[config.mk]
export PLATFORM = asap7
export DESIGN_NAME = bubble_pop_scorer
export DESIGN_NICKNAME = d
export VERILOG_FILES = /design/src/rtl/bubble_pkg.sv /design/src/rtl/bcd_digit_add.sv /design/src/rtl/bubble_pop_scorer.sv
export SDC_FILE = /design/constraint.sdc
export NUM_CORES = 1
export LEC_CHECK = 0
export BUFFER_PORTS_ARGS = -buffer_cell BUFx2_ASAP7_75t_R
export CELL_PAD_IN_SITES_DETAIL_PLACEMENT = 1
export CELL_PAD_IN_SITES_GLOBAL_PLACEMENT = 2
export CORE_AREA = 1.2 1.2 17.1 17.3
export CORNER = TC
export CTS_CLUSTER_DIAMETER = 8
export CTS_CLUSTER_SIZE = 28
export DETAILED_ROUTE_END_ITERATION = 7
export DIE_AREA = 0 0 18.3 18.5
export PLACE_DENSITY_LB_ADDON = 0.1
export SLEW_MARGIN = 30
export SYNTH_ARGS = -nofsm -noshare
export SYNTH_HDL_FRONTEND = slang
export SYNTH_HIERARCHICAL = 1
export SYNTH_MINIMUM_KEEP_SIZE = 0
export SYNTH_SLANG_ARGS = --single-unit
[constraint.sdc]
# times in ps, capacitances in fF
create_clock -name clk -period 813 [get_ports clk]
set_input_delay 162.6 -clock clk [delete_from_list [all_inputs] [get_ports clk]]
set_output_delay 162.6 -clock clk [all_outputs]
set_load 1 [all_outputs]
[src/rtl/bubble_pkg.sv]
// bubble_pkg: shared bubble codes, playfield geometry and scorer state encoding
package bubble_pkg;
  localparam int DATA_LEN = 5;
  localparam int ROWS = 4;
  localparam int COLS = 8;
  localparam logic [DATA_LEN-1:0] R_BUBBLE = 5'd16;
  localparam logic [DATA_LEN-1:0] G_BUBBLE = 5'd17;
  localparam logic [DATA_LEN-1:0] B_BUBBLE = 5'd18;
  localparam logic [DATA_LEN-1:0] DARK = 5'd31;
  localparam logic [15:0] BCD_MAX = 16'h9999;
  typedef enum logic [1:0] {IDLE, SCAN, ADD, DONE} state_t;
endpackage

[src/rtl/bcd_digit_add.sv]
// bcd_digit_add: one BCD digit plus a binary 0-10 addend, with decimal carry out
module bcd_digit_add (
  input  logic [3:0] digit,
  input  logic [3:0] addend,
  output logic [3:0] sum,
  output logic       carry
);
  logic [4:0] raw;
  always_comb begin
    raw = {1'b0, digit} + {1'b0, addend};
    carry = raw > 5'd9;
    sum = carry ? 4'(raw - 5'd10) : raw[3:0];
  end
endmodule

[src/rtl/bubble_pop_scorer.sv]
// bubble_pop_scorer: walks the shot column bottom-up scoring combo pops, then
// serially adds the shot's points into a saturating 4-digit BCD score
module bubble_pop_scorer #(
  parameter logic [15:0] INIT_SCORE = 16'h0000,
  parameter int          DATA_LEN   = bubble_pkg::DATA_LEN
) (
  input  logic                                  clk,
  input  logic                                  rst,
  input  logic                                  en,
  input  logic                                  fire,
  input  logic [2:0]                            shoot_pos,
  input  logic [bubble_pkg::COLS*DATA_LEN-1:0]  BubbleRow1,
  input  logic [bubble_pkg::COLS*DATA_LEN-1:0]  BubbleRow2,
  input  logic [bubble_pkg::COLS*DATA_LEN-1:0]  BubbleRow3,
  input  logic [bubble_pkg::COLS*DATA_LEN-1:0]  BubbleRow4,
  output logic                                  busy,
  output logic                                  done,
  output logic [2:0]                            pop_count,
  output logic [3:0]                            shot_points,
  output logic [15:0]                           score_bcd,
  output logic                                  saturated
);
  import bubble_pkg::*;
  state_t state, state_n;
  logic [1:0] idx;
  logic [DATA_LEN-1:0] col [ROWS];
  logic [DATA_LEN-1:0] run_col, code;
  logic [2:0] run, run_n;
  logic carry, cout, valid, dark;
  logic [3:0] addend, dsum;
  always_comb begin
    code = col[idx];
    dark = code == DARK;
    valid = code == R_BUBBLE || code == G_BUBBLE || code == B_BUBBLE;
    run_n = code == run_col ? run + 3'd1 : 3'd1;
    addend = idx == 2'd0 ? shot_points : {3'b000, carry};
    state_n = !en ? state :
              state == IDLE ? (fire ? SCAN : IDLE) :
              state == SCAN ? (&idx ? ADD : SCAN) :
              state == ADD  ? (&idx ? DONE : ADD) : IDLE;
  end
  bcd_digit_add u_add (
    .digit (score_bcd[{idx, 2'b00} +: 4]),
    .addend(addend),
    .sum   (dsum),
    .carry (cout)
  );
  assign busy = state != IDLE;
  assign done = state == DONE;
  always_ff @(posedge clk) begin
    if (!rst) begin
      state <= IDLE;
      idx <= '0;
      col <= '{default: '0};
      run <= '0;
      run_col <= '0;
      carry <= 1'b0;
      pop_count <= '0;
      shot_points <= '0;
      score_bcd <= INIT_SCORE;
      saturated <= 1'b0;
    end else if (en) begin
      state <= state_n;
      case (state)
        IDLE: if (fire) begin
          col[0] <= BubbleRow4[int'(shoot_pos)*DATA_LEN +: DATA_LEN];
          col[1] <= BubbleRow3[int'(shoot_pos)*DATA_LEN +: DATA_LEN];
          col[2] <= BubbleRow2[int'(shoot_pos)*DATA_LEN +: DATA_LEN];
          col[3] <= BubbleRow1[int'(shoot_pos)*DATA_LEN +: DATA_LEN];
          idx <= '0;
          run <= '0;
          run_col <= '0;
          pop_count <= '0;
          shot_points <= '0;
        end
        SCAN: begin
          idx <= idx + 2'd1;
          if (valid) begin
            run <= run_n;
            run_col <= code;
            pop_count <= pop_count + 3'd1;
            shot_points <= shot_points + 4'(run_n);
          end else if (!dark) run <= '0;
        end
        ADD: begin
          idx <= idx + 2'd1;
          carry <= cout;
          score_bcd[{idx, 2'b00} +: 4] <= dsum;
          // a carry out of the thousands digit clamps the whole score
          if (&idx && cout) begin
            score_bcd <= BCD_MAX;
            saturated <= 1'b1;
          end
        end
        default: ;
      endcase
    end
  end
endmodule

==> flow_summary.ini, run 1 <==
[hold_path]
whs_path_depth = 2
min_to = run_col[3]
worst_hold_startpoint = run_col[3]
hold_path_class = reg2reg

[logic_synthesis]
synth_cells = 727
synth_seq_cells = 57
ys.flop_type = DFFHQNx1
avgSynthCellArea_um2 = 0.1028
synth_warnings = 33
syn_nets = 897
synth_area_um2 = 74.74
ys_seq_area_share_pct = 22.24
async_flop_share_pct = 0
yosysUniqueCellTypes = 33

[setup_path]
max_stage_delay_ps = 107
worstSetupEndpointType = flop
path_cells = INVx2 > OA211x2 > AO21x1 > AND2x2 > MAJx2 > MAJx2 > INVx1 > FAx1 > AO21x1 > AND2x2 > OAI21x1 > AO32x1 > AND2x2
crit_path_start_kind = flop
arrival_ps = 656
critPathKind = reg2reg
ff2ff_setup_slack_ps = 205
reg2reg_to = score_bcd[5]
cp_top_family = compound AO/OA/AOI/OAI gates
path_common_cell = AND2x2
critPathSlowestCell = FAx1
path_buf_inv = 2
reg2reg_depth = 13
required_ps = 861
r2r-start = idx[0]
crit_path_max_fanout = 16

[cells_and_area]
layout.nets = 1056
final_cell_mix = 193 x BUFx2, 135 x INVx1, 105 x OA211x2
fill_cells = 1724
areaGrowthSynthToFinish_pct = 21.42
final_common_cell = BUFx2
drive_above_1_share_pct = 47.81
fin_cells = 1009
n_antenna_cell = 0
fin_area_um2 = 90.75

[power]
power.leakage_nw = 82.94
power_density_nw_per_um2 = 2465
ir_worst_vdd_mv = 1.052

[clocking]
htreeDepth = 3
cts_tree = built
clockBufferDepth = 2
cts_resized = 0
cts_hold_buffers = 0
clk_pin_slew_ps = 21
clock-sinks = 57
cts_setup_buffers = 0
root_buffer = BUFx4
cts-buffers-inserted = 9
worstSkewPairLatency_ps = 62

[floorplan]
rows = 59
design.core.area_um2 = 252.0
die_y_um = 18.50
initial_core_util_pct = 29.65
die_w_um = 18.30
die_area_um2 = 338.6
num_io_pins = 193

[place]
dpl-instance-area_um2 = 89.05
dp_slack_ps = 201.1
placed_cells = 993
gp_congestion = 0.5642
dpl.hpwl_um = 1840
port_buffers = 192

[sta]
period_minus_slack_ps = 608.0
hold_viol_final = 0
rsz0062_at_grt = false
tns_ps = 0
skew_ps = 4.683
slew_headroom_pct = 40.59
max_freq_mhz = 1645
finalCritPeriodShare_pct = 74.78
final.setup.worst_slack_ps = 205.0
slew_viol_final = 0
tightestPinTransition_ps = 190.1
finalSetupViolCount = 0

[detailed_routing]
drcViolationCount = 0
dr.pass1.iters = 4
vias = 6529
postRouteAntennaNets = 0
drt_iter0_markers = 165
viasPerCell = 6.471
drt-total-wl_um = 2238
detail_route.wl_per_cell_um = 2.218

[global_route]
grt_first_pass_wirelength_um = 3403
grt_max_degree = 68
gr-usage-all-layers_pct = 7.772
grt_pass1_vias = 6651
grt_overflow = 0

[outcome]
status = finished, final reports clean

[flow_run]
drv_cap = 0
-- state kept, by name, summed over array words and instances (netlist names) --
| name | flops |
|---|---|
| score_bcd | 16 |
| saturated | 1 |
| state | 2 |
| pop_count | 3 |
| col | 20 |
| idx | 2 |
| run | 3 |
| run_col | 5 |
| carry | 1 |
| shot_points | 4 |
-- worst min-delay path: stages (launching register included) --
cell and delay, ps:
DFFHQNx1 49, INVx1 13, AND3x1 17
-- worst max path at each step --
stage / from / to / slack (ps) / depth (start not counted)
detailed placement: idx[0] / score_bcd[5] / 201 / 13
global route: idx[0] / score_bcd[5] / 179 / 13
CTS: idx[0] / score_bcd[5] / 205 / 13
global placement: idx[0] / score_bcd[6] / 223 / 13
floorplan: idx[1] / score_bcd[5] / 213 / 15
finish: idx[0] / score_bcd[5] / 205 / 13
-- per-stage QoR --
| step | util (%) | power (W) | hold slack (ps) |
|---|---|---|---|
| after floorplan | - | 0.0001425 | 62.12 |
| after global placement | 35.15 | 0.0001608 | 65.50 |
| after detailed placement | 35.33 | 0.0001620 | 64.78 |
| after CTS | 36.00 | 0.0002256 | 65.37 |
| after global routing | 36.00 | 0.0002322 | 67.74 |
| final | 36.00 | 0.0002237 | 65.27 |
-- layer usage --
metal | GRT usage, % | routed length [µm] | up-vias
M7 | 0 | 0 | -
M1 | - | - | 2746
M5 | 2.987 | 124 | 0
M2 | 16.11 | 879 | 3368
M4 | 4.857 | 257 | 104
M3 | 14.35 | 976 | 311
M6 | 0 | 0 | 0
-- area by class of cell --
cell class,count,area [µm²],share of cell area (%)
clock buffer,15,1.618,1.783
timing repair buffer,198,14.71,16.21
inverter,138,6.080,6.700
tap,118,3.441,3.792
sequential,57,16.62,18.32
clock inverter,1,0.07290,0.08033
multi-input combinational,482,48.20,53.12
-- report_power, final --
group | leakage (nW) | switching (W) | internal (W)
logic | 68.3 | 0.0000306 | 0.0000384
clock network | 2.00 | 0.0000312 | 0.0000345
registers | 12.6 | 0.00000237 | 0.0000865
-- cells in the mapped netlist, types with 2 or more instances --
library cell,number,share of area [%]
AND2x2,73,8.5
AND3x1,36,4.2
AND4x1,5,0.68
AO21x1,75,8.8
AO22x1,2,0.35
AO32x1,9,1.4
AOI21x1,4,0.62
AOI22x1,2,0.39
BUFx2,48,4.7
DFFHQNx1,57,22
FAx1,3,0.82
INVx1,136,8.0
INVx2,2,0.16
MAJx2,2,0.35
NAND2x1,78,9.1
NOR2x1,14,1.6
OA211x2,105,16
OA21x2,14,1.9
OAI21x1,8,1.2
OR2x2,3,0.35
OR3x1,29,3.4
OR4x1,3,0.41
XNOR2x1,4,0.94
XNOR2x2,3,0.64
XOR2x2,4,0.86
-- cell families after synthesis --
logic type | Yosys count | synth area share [%]
AND/OR/NAND/NOR | 242 | 28.58
AO/OA/AOI/OAI | 224 | 32.31
buffers and inverters | 188 | 13.27
flip-flops | 57 | 22.24
XOR/XNOR | 11 | 2.439
adder cells (fa/ha/maj) | 5 | 1.171
No activity file was read; power rests on OpenSTA's default activity.
==> inputs of run 2 (changes only) <==
Settings changed: ABC_AREA set to 1, CORE_AREA 1.2 1.2 17.1 17.3 to 1.2 1.2 16.6 16.8, DIE_AREA 0 0 18.3 18.5 to 0 0 17.8 18.
Clock period 813 ps to 560 ps, I/O delays scaled along.
==> flow_summary.ini, run 2 <==
[cells_and_area]
final_cell_mix = 194 x BUFx2, 175 x OA21x2, 93 x INVx1
largest_reg_flops = 20
reg_top3 = col (20), score_bcd (16), run_col (5)
areaGrowthSynthToFinish_pct = 22.61
layout.nets = 996
drive_above_1_share_pct = 53.79
fin_cells = 945
fin_area_um2 = 88.81
final_common_cell = BUFx2
n_antenna_cell = 0
top_register = col

[setup_path]
cp_top_family = compound AO/OA/AOI/OAI gates
crit_path_start_kind = flop
ff2ff_setup_slack_ps = 30
path_common_cell = INVx1
critPathSlowestCell = DFFHQNx2
crit_cells = 15
path_cells = INVx4 > NOR2x1 > AO22x1 > AO221x1 > NAND2x1 > OAI21x1 > AOI22x1 > FAx1 > INVx1 > OAI21x1 > AND2x2 > INVx1 > AO21x1 > INVx1 > OA21x2
max_stage_delay_ps = 87
critPathKind = reg2reg
reg2reg_depth = 15
r2r-start = idx[0]
required_ps = 610
arrival_ps = 580
reg2reg_to = score_bcd[3]
crit_path_max_fanout = 9
path_buf_inv = 4
worstSetupEndpointType = flop

[hold_path]
min_to = score_bcd[12]
hold_path_class = reg2reg
whs_path_depth = 1
worst_hold_startpoint = score_bcd[12]

[detailed_routing]
highest_layer = M5
postRouteAntennaNets = 0
wl_m4_um = 272
drt-m2-wl_um = 840
dr.pass1.iters = 4
detail_route.wl_per_cell_um = 2.301
viasPerCell = 6.637
drcViolationCount = 0
vias = 6272
drt-total-wl_um = 2174
wl_m3_um = 958
drt_iter0_markers = 117

[clocking]
clock-sinks = 57
clk_pin_slew_ps = 20
clockBufferDepth = 2
htreeDepth = 3
root_buffer = BUFx4
cts-buffers-inserted = 9
worstSkewPairLatency_ps = 62
cts_tree = built

[floorplan]
rows = 57
num_io_pins = 193
design.core.area_um2 = 236.0
die_y_um = 18
die_w_um = 17.80
initial_core_util_pct = 30.69
die_area_um2 = 320.4

[logic_synthesis]
synth_seq_cells = 57
async_flop_share_pct = 0
synth_area_leaders = OA21x2 25%, DFFHQNx1 23%, INVx1 5.7%
syn_nets = 828
avgSynthCellArea_um2 = 0.1101
synth_area_leader_cell = OA21x2
ys.flop_type = DFFHQNx1
synth.most_common_cell = OA21x2
yosys.area.top_type_share_pct = 24.66
synth_area_um2 = 72.43
ys_seq_area_share_pct = 22.95
synth_cells = 658
synthTopCellsByCount = 175 x OA21x2, 94 x INVx1, 57 x DFFHQNx1, 43 x OR3x1, 41 x NOR2x1
synth_warnings = 33
yosysUniqueCellTypes = 38

[sta]
hold_viol_final = 0
skew_ps = 4.110
tns_ps = 0
slew_headroom_pct = 40.73
period_minus_slack_ps = 529.5
max_freq_mhz = 1888
finalCritPeriodShare_pct = 94.56
tightestPinTransition_ps = 189.6
finalSetupViolCount = 0
slew_viol_final = 0
final.setup.worst_slack_ps = 30.45
rsz0062_at_grt = false

[global_route]
grt_overflow = 0
gr-usage-all-layers_pct = 8.213
grt_first_pass_wirelength_um = 3378
grt_pass1_vias = 6499
grt_max_degree = 81

[power]
power_density_nw_per_um2 = 3723
ir_worst_vdd_mv = 0.9382
power.leakage_nw = 80.78

[place]
dpl.hpwl_um = 1781
dpl-instance-area_um2 = 86.85
gp_congestion = 0.5481
placed_cells = 927
dp_slack_ps = 7.523
port_buffers = 192

[outcome]
status = finished, final reports clean

[flow_run]
drv_cap = 0
run 2: final cells by class:
type                       instances  area (µm²)
clock buffer                      15       1.618
multi-input combinational        459       47.91
sequential                        57       16.65
inverter                          97       4.359
fill                            1623       147.2
timing repair buffer             202       14.87
clock inverter                     1     0.07290
tap                              114       3.324
run 2: what timing repair did:
item,4_1_cts,5_1_grt
hold buffers,0,0
setup endpoints to repair,0,14
setup buffers,0,2
resized for setup,0,3
run 2: per-stage QoR:
step | util [%] | total power [W] | hold WS, ps
2_1_floorplan | - | 0.0002139 | 58.63
3_3_place_gp | 36.79 | 0.0002396 | 61.71
3_5_place_dp | 36.80 | 0.0002403 | 61.29
4_1_cts | 37.52 | 0.0003328 | 62.50
5_1_grt | 37.63 | 0.0003429 | 62.86
6_report | 37.63 | 0.0003307 | 61.53
run 2: cells by family after synthesis:
family                   share of synthesized area, %
flip-flops                                      22.95
XOR/XNOR                                        2.053
AND/OR/NAND/NOR                                 21.74
adder cells (fa/ha/maj)                        0.8454
buffers and inverters                           11.01
AO/OA/AOI/OAI                                   41.40
run 2: routing by layer:
metal  global-route usage [%]  vias to the layer above
M2                      16.85                     3246
M1                          -                     2589
M7                          0                        -
M5                      2.714                        0
M6                          0                        0
M3                      15.47                      336
M4                      5.387                      101
run 2: worst max-delay path by stage:
stage,end,start
after CTS,score_bcd[3],idx[0]
final,score_bcd[3],idx[0]
after floorplan,score_bcd[0],idx[0]
after detailed placement,score_bcd[3],idx[0]
after global routing,score_bcd[3],idx[0]
after global placement,score_bcd[0],idx[0]
run 2: power by group:
group          internal, W  switching [W]
Sequential        0.000126     0.00000401
Clock            0.0000500      0.0000455
Combinational    0.0000558      0.0000493
==> inputs of run 3 (changes only) <==
Settings changed: CORE_AREA 1.2 1.2 16.6 16.8 to 1.2 1.2 17.4 17.6, DIE_AREA 0 0 17.8 18 to 0 0 18.6 18.8.
Clock period 560 ps to 480 ps, I/O delays scaled along.
==> flow_summary.ini, run 3 (synthesis results as in run 2) <==
[outcome]
status = finished, final reports clean

[cells_and_area]
areaGrowthSynthToFinish_pct = 24.58
top_register = col
fin_cells = 962
final_core_util_pct = 34.50
final_cell_mix = 193 x BUFx2, 175 x OA21x2, 92 x INVx1
reg_top3 = col (20), score_bcd (16), run_col (5)
final_common_cell = BUFx2
largest_reg_flops = 20
layout.nets = 1008
drive_above_1_share_pct = 54.75
n_antenna_cell = 0

[power]
ir_worst_vdd_mv = 1.217
p_comb_share_pct = 32.0
power_frac_clock_pct = 29.1
netSwitchingPower_w = 0.0001153
intPower_w = 0.0002746
power_density_nw_per_um2 = 4321
finalPower_w = 0.0003899
switching_share_pct = 29.56
power.leakage_nw = 83.38
seq_power_share_pct = 38.9

[sta]
slew_headroom_pct = 42.47
finalCritPeriodShare_pct = 99.03
finalSetupViolCount = 0
max_freq_mhz = 2104
rsz0062_at_grt = true
tns_ps = 0
slew_viol_final = 0
tightestPinTransition_ps = 184.1
skew_ps = 5.490
period_minus_slack_ps = 475.3
hold_viol_final = 0

[setup_path]
worstSetupEndpointType = flop
required_ps = 528
path_buf_inv = 1
path_common_cell = OAI21x1
crit_path_start = idx[1]
crit_path_start_kind = flop
path_cells = NOR2x2 > AO22x1 > AO221x1 > NAND2x1 > OAI21x1 > AOI22x1 > FAx1 > INVx1 > OAI21x1 > OR4x1 > NOR2x1 > AO21x1 > AND2x2
cp_top_family = compound AO/OA/AOI/OAI gates
critPathKind = reg2reg
r2r-start = idx[1]
crit_path_max_fanout = 7
critPathSlowestCell = DFFHQNx2
arrival_ps = 524
max_stage_delay_ps = 79

[global_route]
grt_overflow = 0
grt_max_degree = 81
grt_first_pass_wirelength_um = 3420
grt_pass1_vias = 6626
gr-usage-all-layers_pct = 7.642

[detailed_routing]
drt_iter0_markers = 108
dr.pass1.iters = 4
drcViolationCount = 0
drt-total-wl_um = 2235
viasPerCell = 6.629
postRouteAntennaNets = 0
vias = 6377
detail_route.wl_per_cell_um = 2.323

[clocking]
cts-buffers-inserted = 9
root_buffer = BUFx4
clockBufferDepth = 2
cts_tree = built
worstSkewPairLatency_ps = 63
clk_pin_slew_ps = 22
clock-sinks = 57
htreeDepth = 3

[place]
dpl.hpwl_um = 1849
placed_cells = 939
port_buffers = 192
gp_congestion = 0.5654

[floorplan]
die_y_um = 18.80
die_area_um2 = 349.7
design.core.area_um2 = 261.6
rows = 60
initial_core_util_pct = 27.69
num_io_pins = 193
die_w_um = 18.60

[hold_path]
worst_hold_startpoint = score_bcd[15]
hold_path_class = reg2reg

[flow_run]
drv_cap = 0
[run 3: path summary, 6_finish.rpt]
| path | slack, ps | endpoint | depth (start not counted) |
|---|---|---|---|
| max | 5 | score_bcd[14] | 13 |
| min reg2reg | 62 | score_bcd[15] | 1 |
| min | 62 | score_bcd[15] | 1 |
| max reg2reg | 5 | score_bcd[14] | 13 |
[run 3: stage by stage]
step           setup slack, ps  instance area, µm²  hold slack, ps
2_1_floorplan           -39.17               73.15           58.63
3_3_place_gp            -7.361               87.80           61.86
3_5_place_dp            -21.47               87.80           61.49
4_1_cts                  1.537               89.62           62.45
5_1_grt                 -8.733               90.24           63.17
6_report                 4.669               90.24           61.68
[run 3: worst reg2reg max path, stage by stage (launching register included)]
cell and delay (ps):
DFFHQNx2 79, NOR2x2 28, AO22x1 31, AO221x1 37
NAND2x1 24, OAI21x1 19, AOI22x1 21, FAx1 60
INVx1 25, OAI21x1 25, OR4x1 48, NOR2x1 22
AO21x1 22, AND2x2 19
[run 3: power by group through the flow]
stage / sequential (W) / clock, W / combinational, W
final: 0.000152 / 0.000114 / 0.000125
after global routing: 0.000152 / 0.000120 / 0.000132
after CTS: 0.000152 / 0.000116 / 0.000125
after detailed placement: 0.000157 / 0 / 0.000125
after global placement: 0.000157 / 0 / 0.000124
after floorplan: 0.000156 / 0 / 0.0000958
[run 3: timing repair]
action                     in CTS  in global routing
hold buffers                    0                  0
resized for setup               2                  0
pin swaps                       1                  9
setup buffers                   1                  7
setup endpoints to repair      14                 14
[run 3: area by class of cell]
cell class                      instances  area (µm²)
Fill cell                            1708       171.3
Multi-Input combinational cell        459       48.04
Tap cell                              120       3.499
Inverter                               97       4.359
Clock buffer                           14       1.633
Timing Repair Buffer                  214       15.98
Clock inverter                          1     0.07290
Sequential cell                        57       16.65
[run 3: per-layer routing]
layer  share of wire (%)  global-route usage (%)  vias up  wire length (µm)
M1                     -                       -     2611                 -
M6                     0                       0        0                 0
M2                    39                   15.68     3346               871
M4                    12                   5.280      114               279
M5                   4.7                   2.318        2               106
M3                    44                   14.38      304               977
M7                     0                       0        -                 0
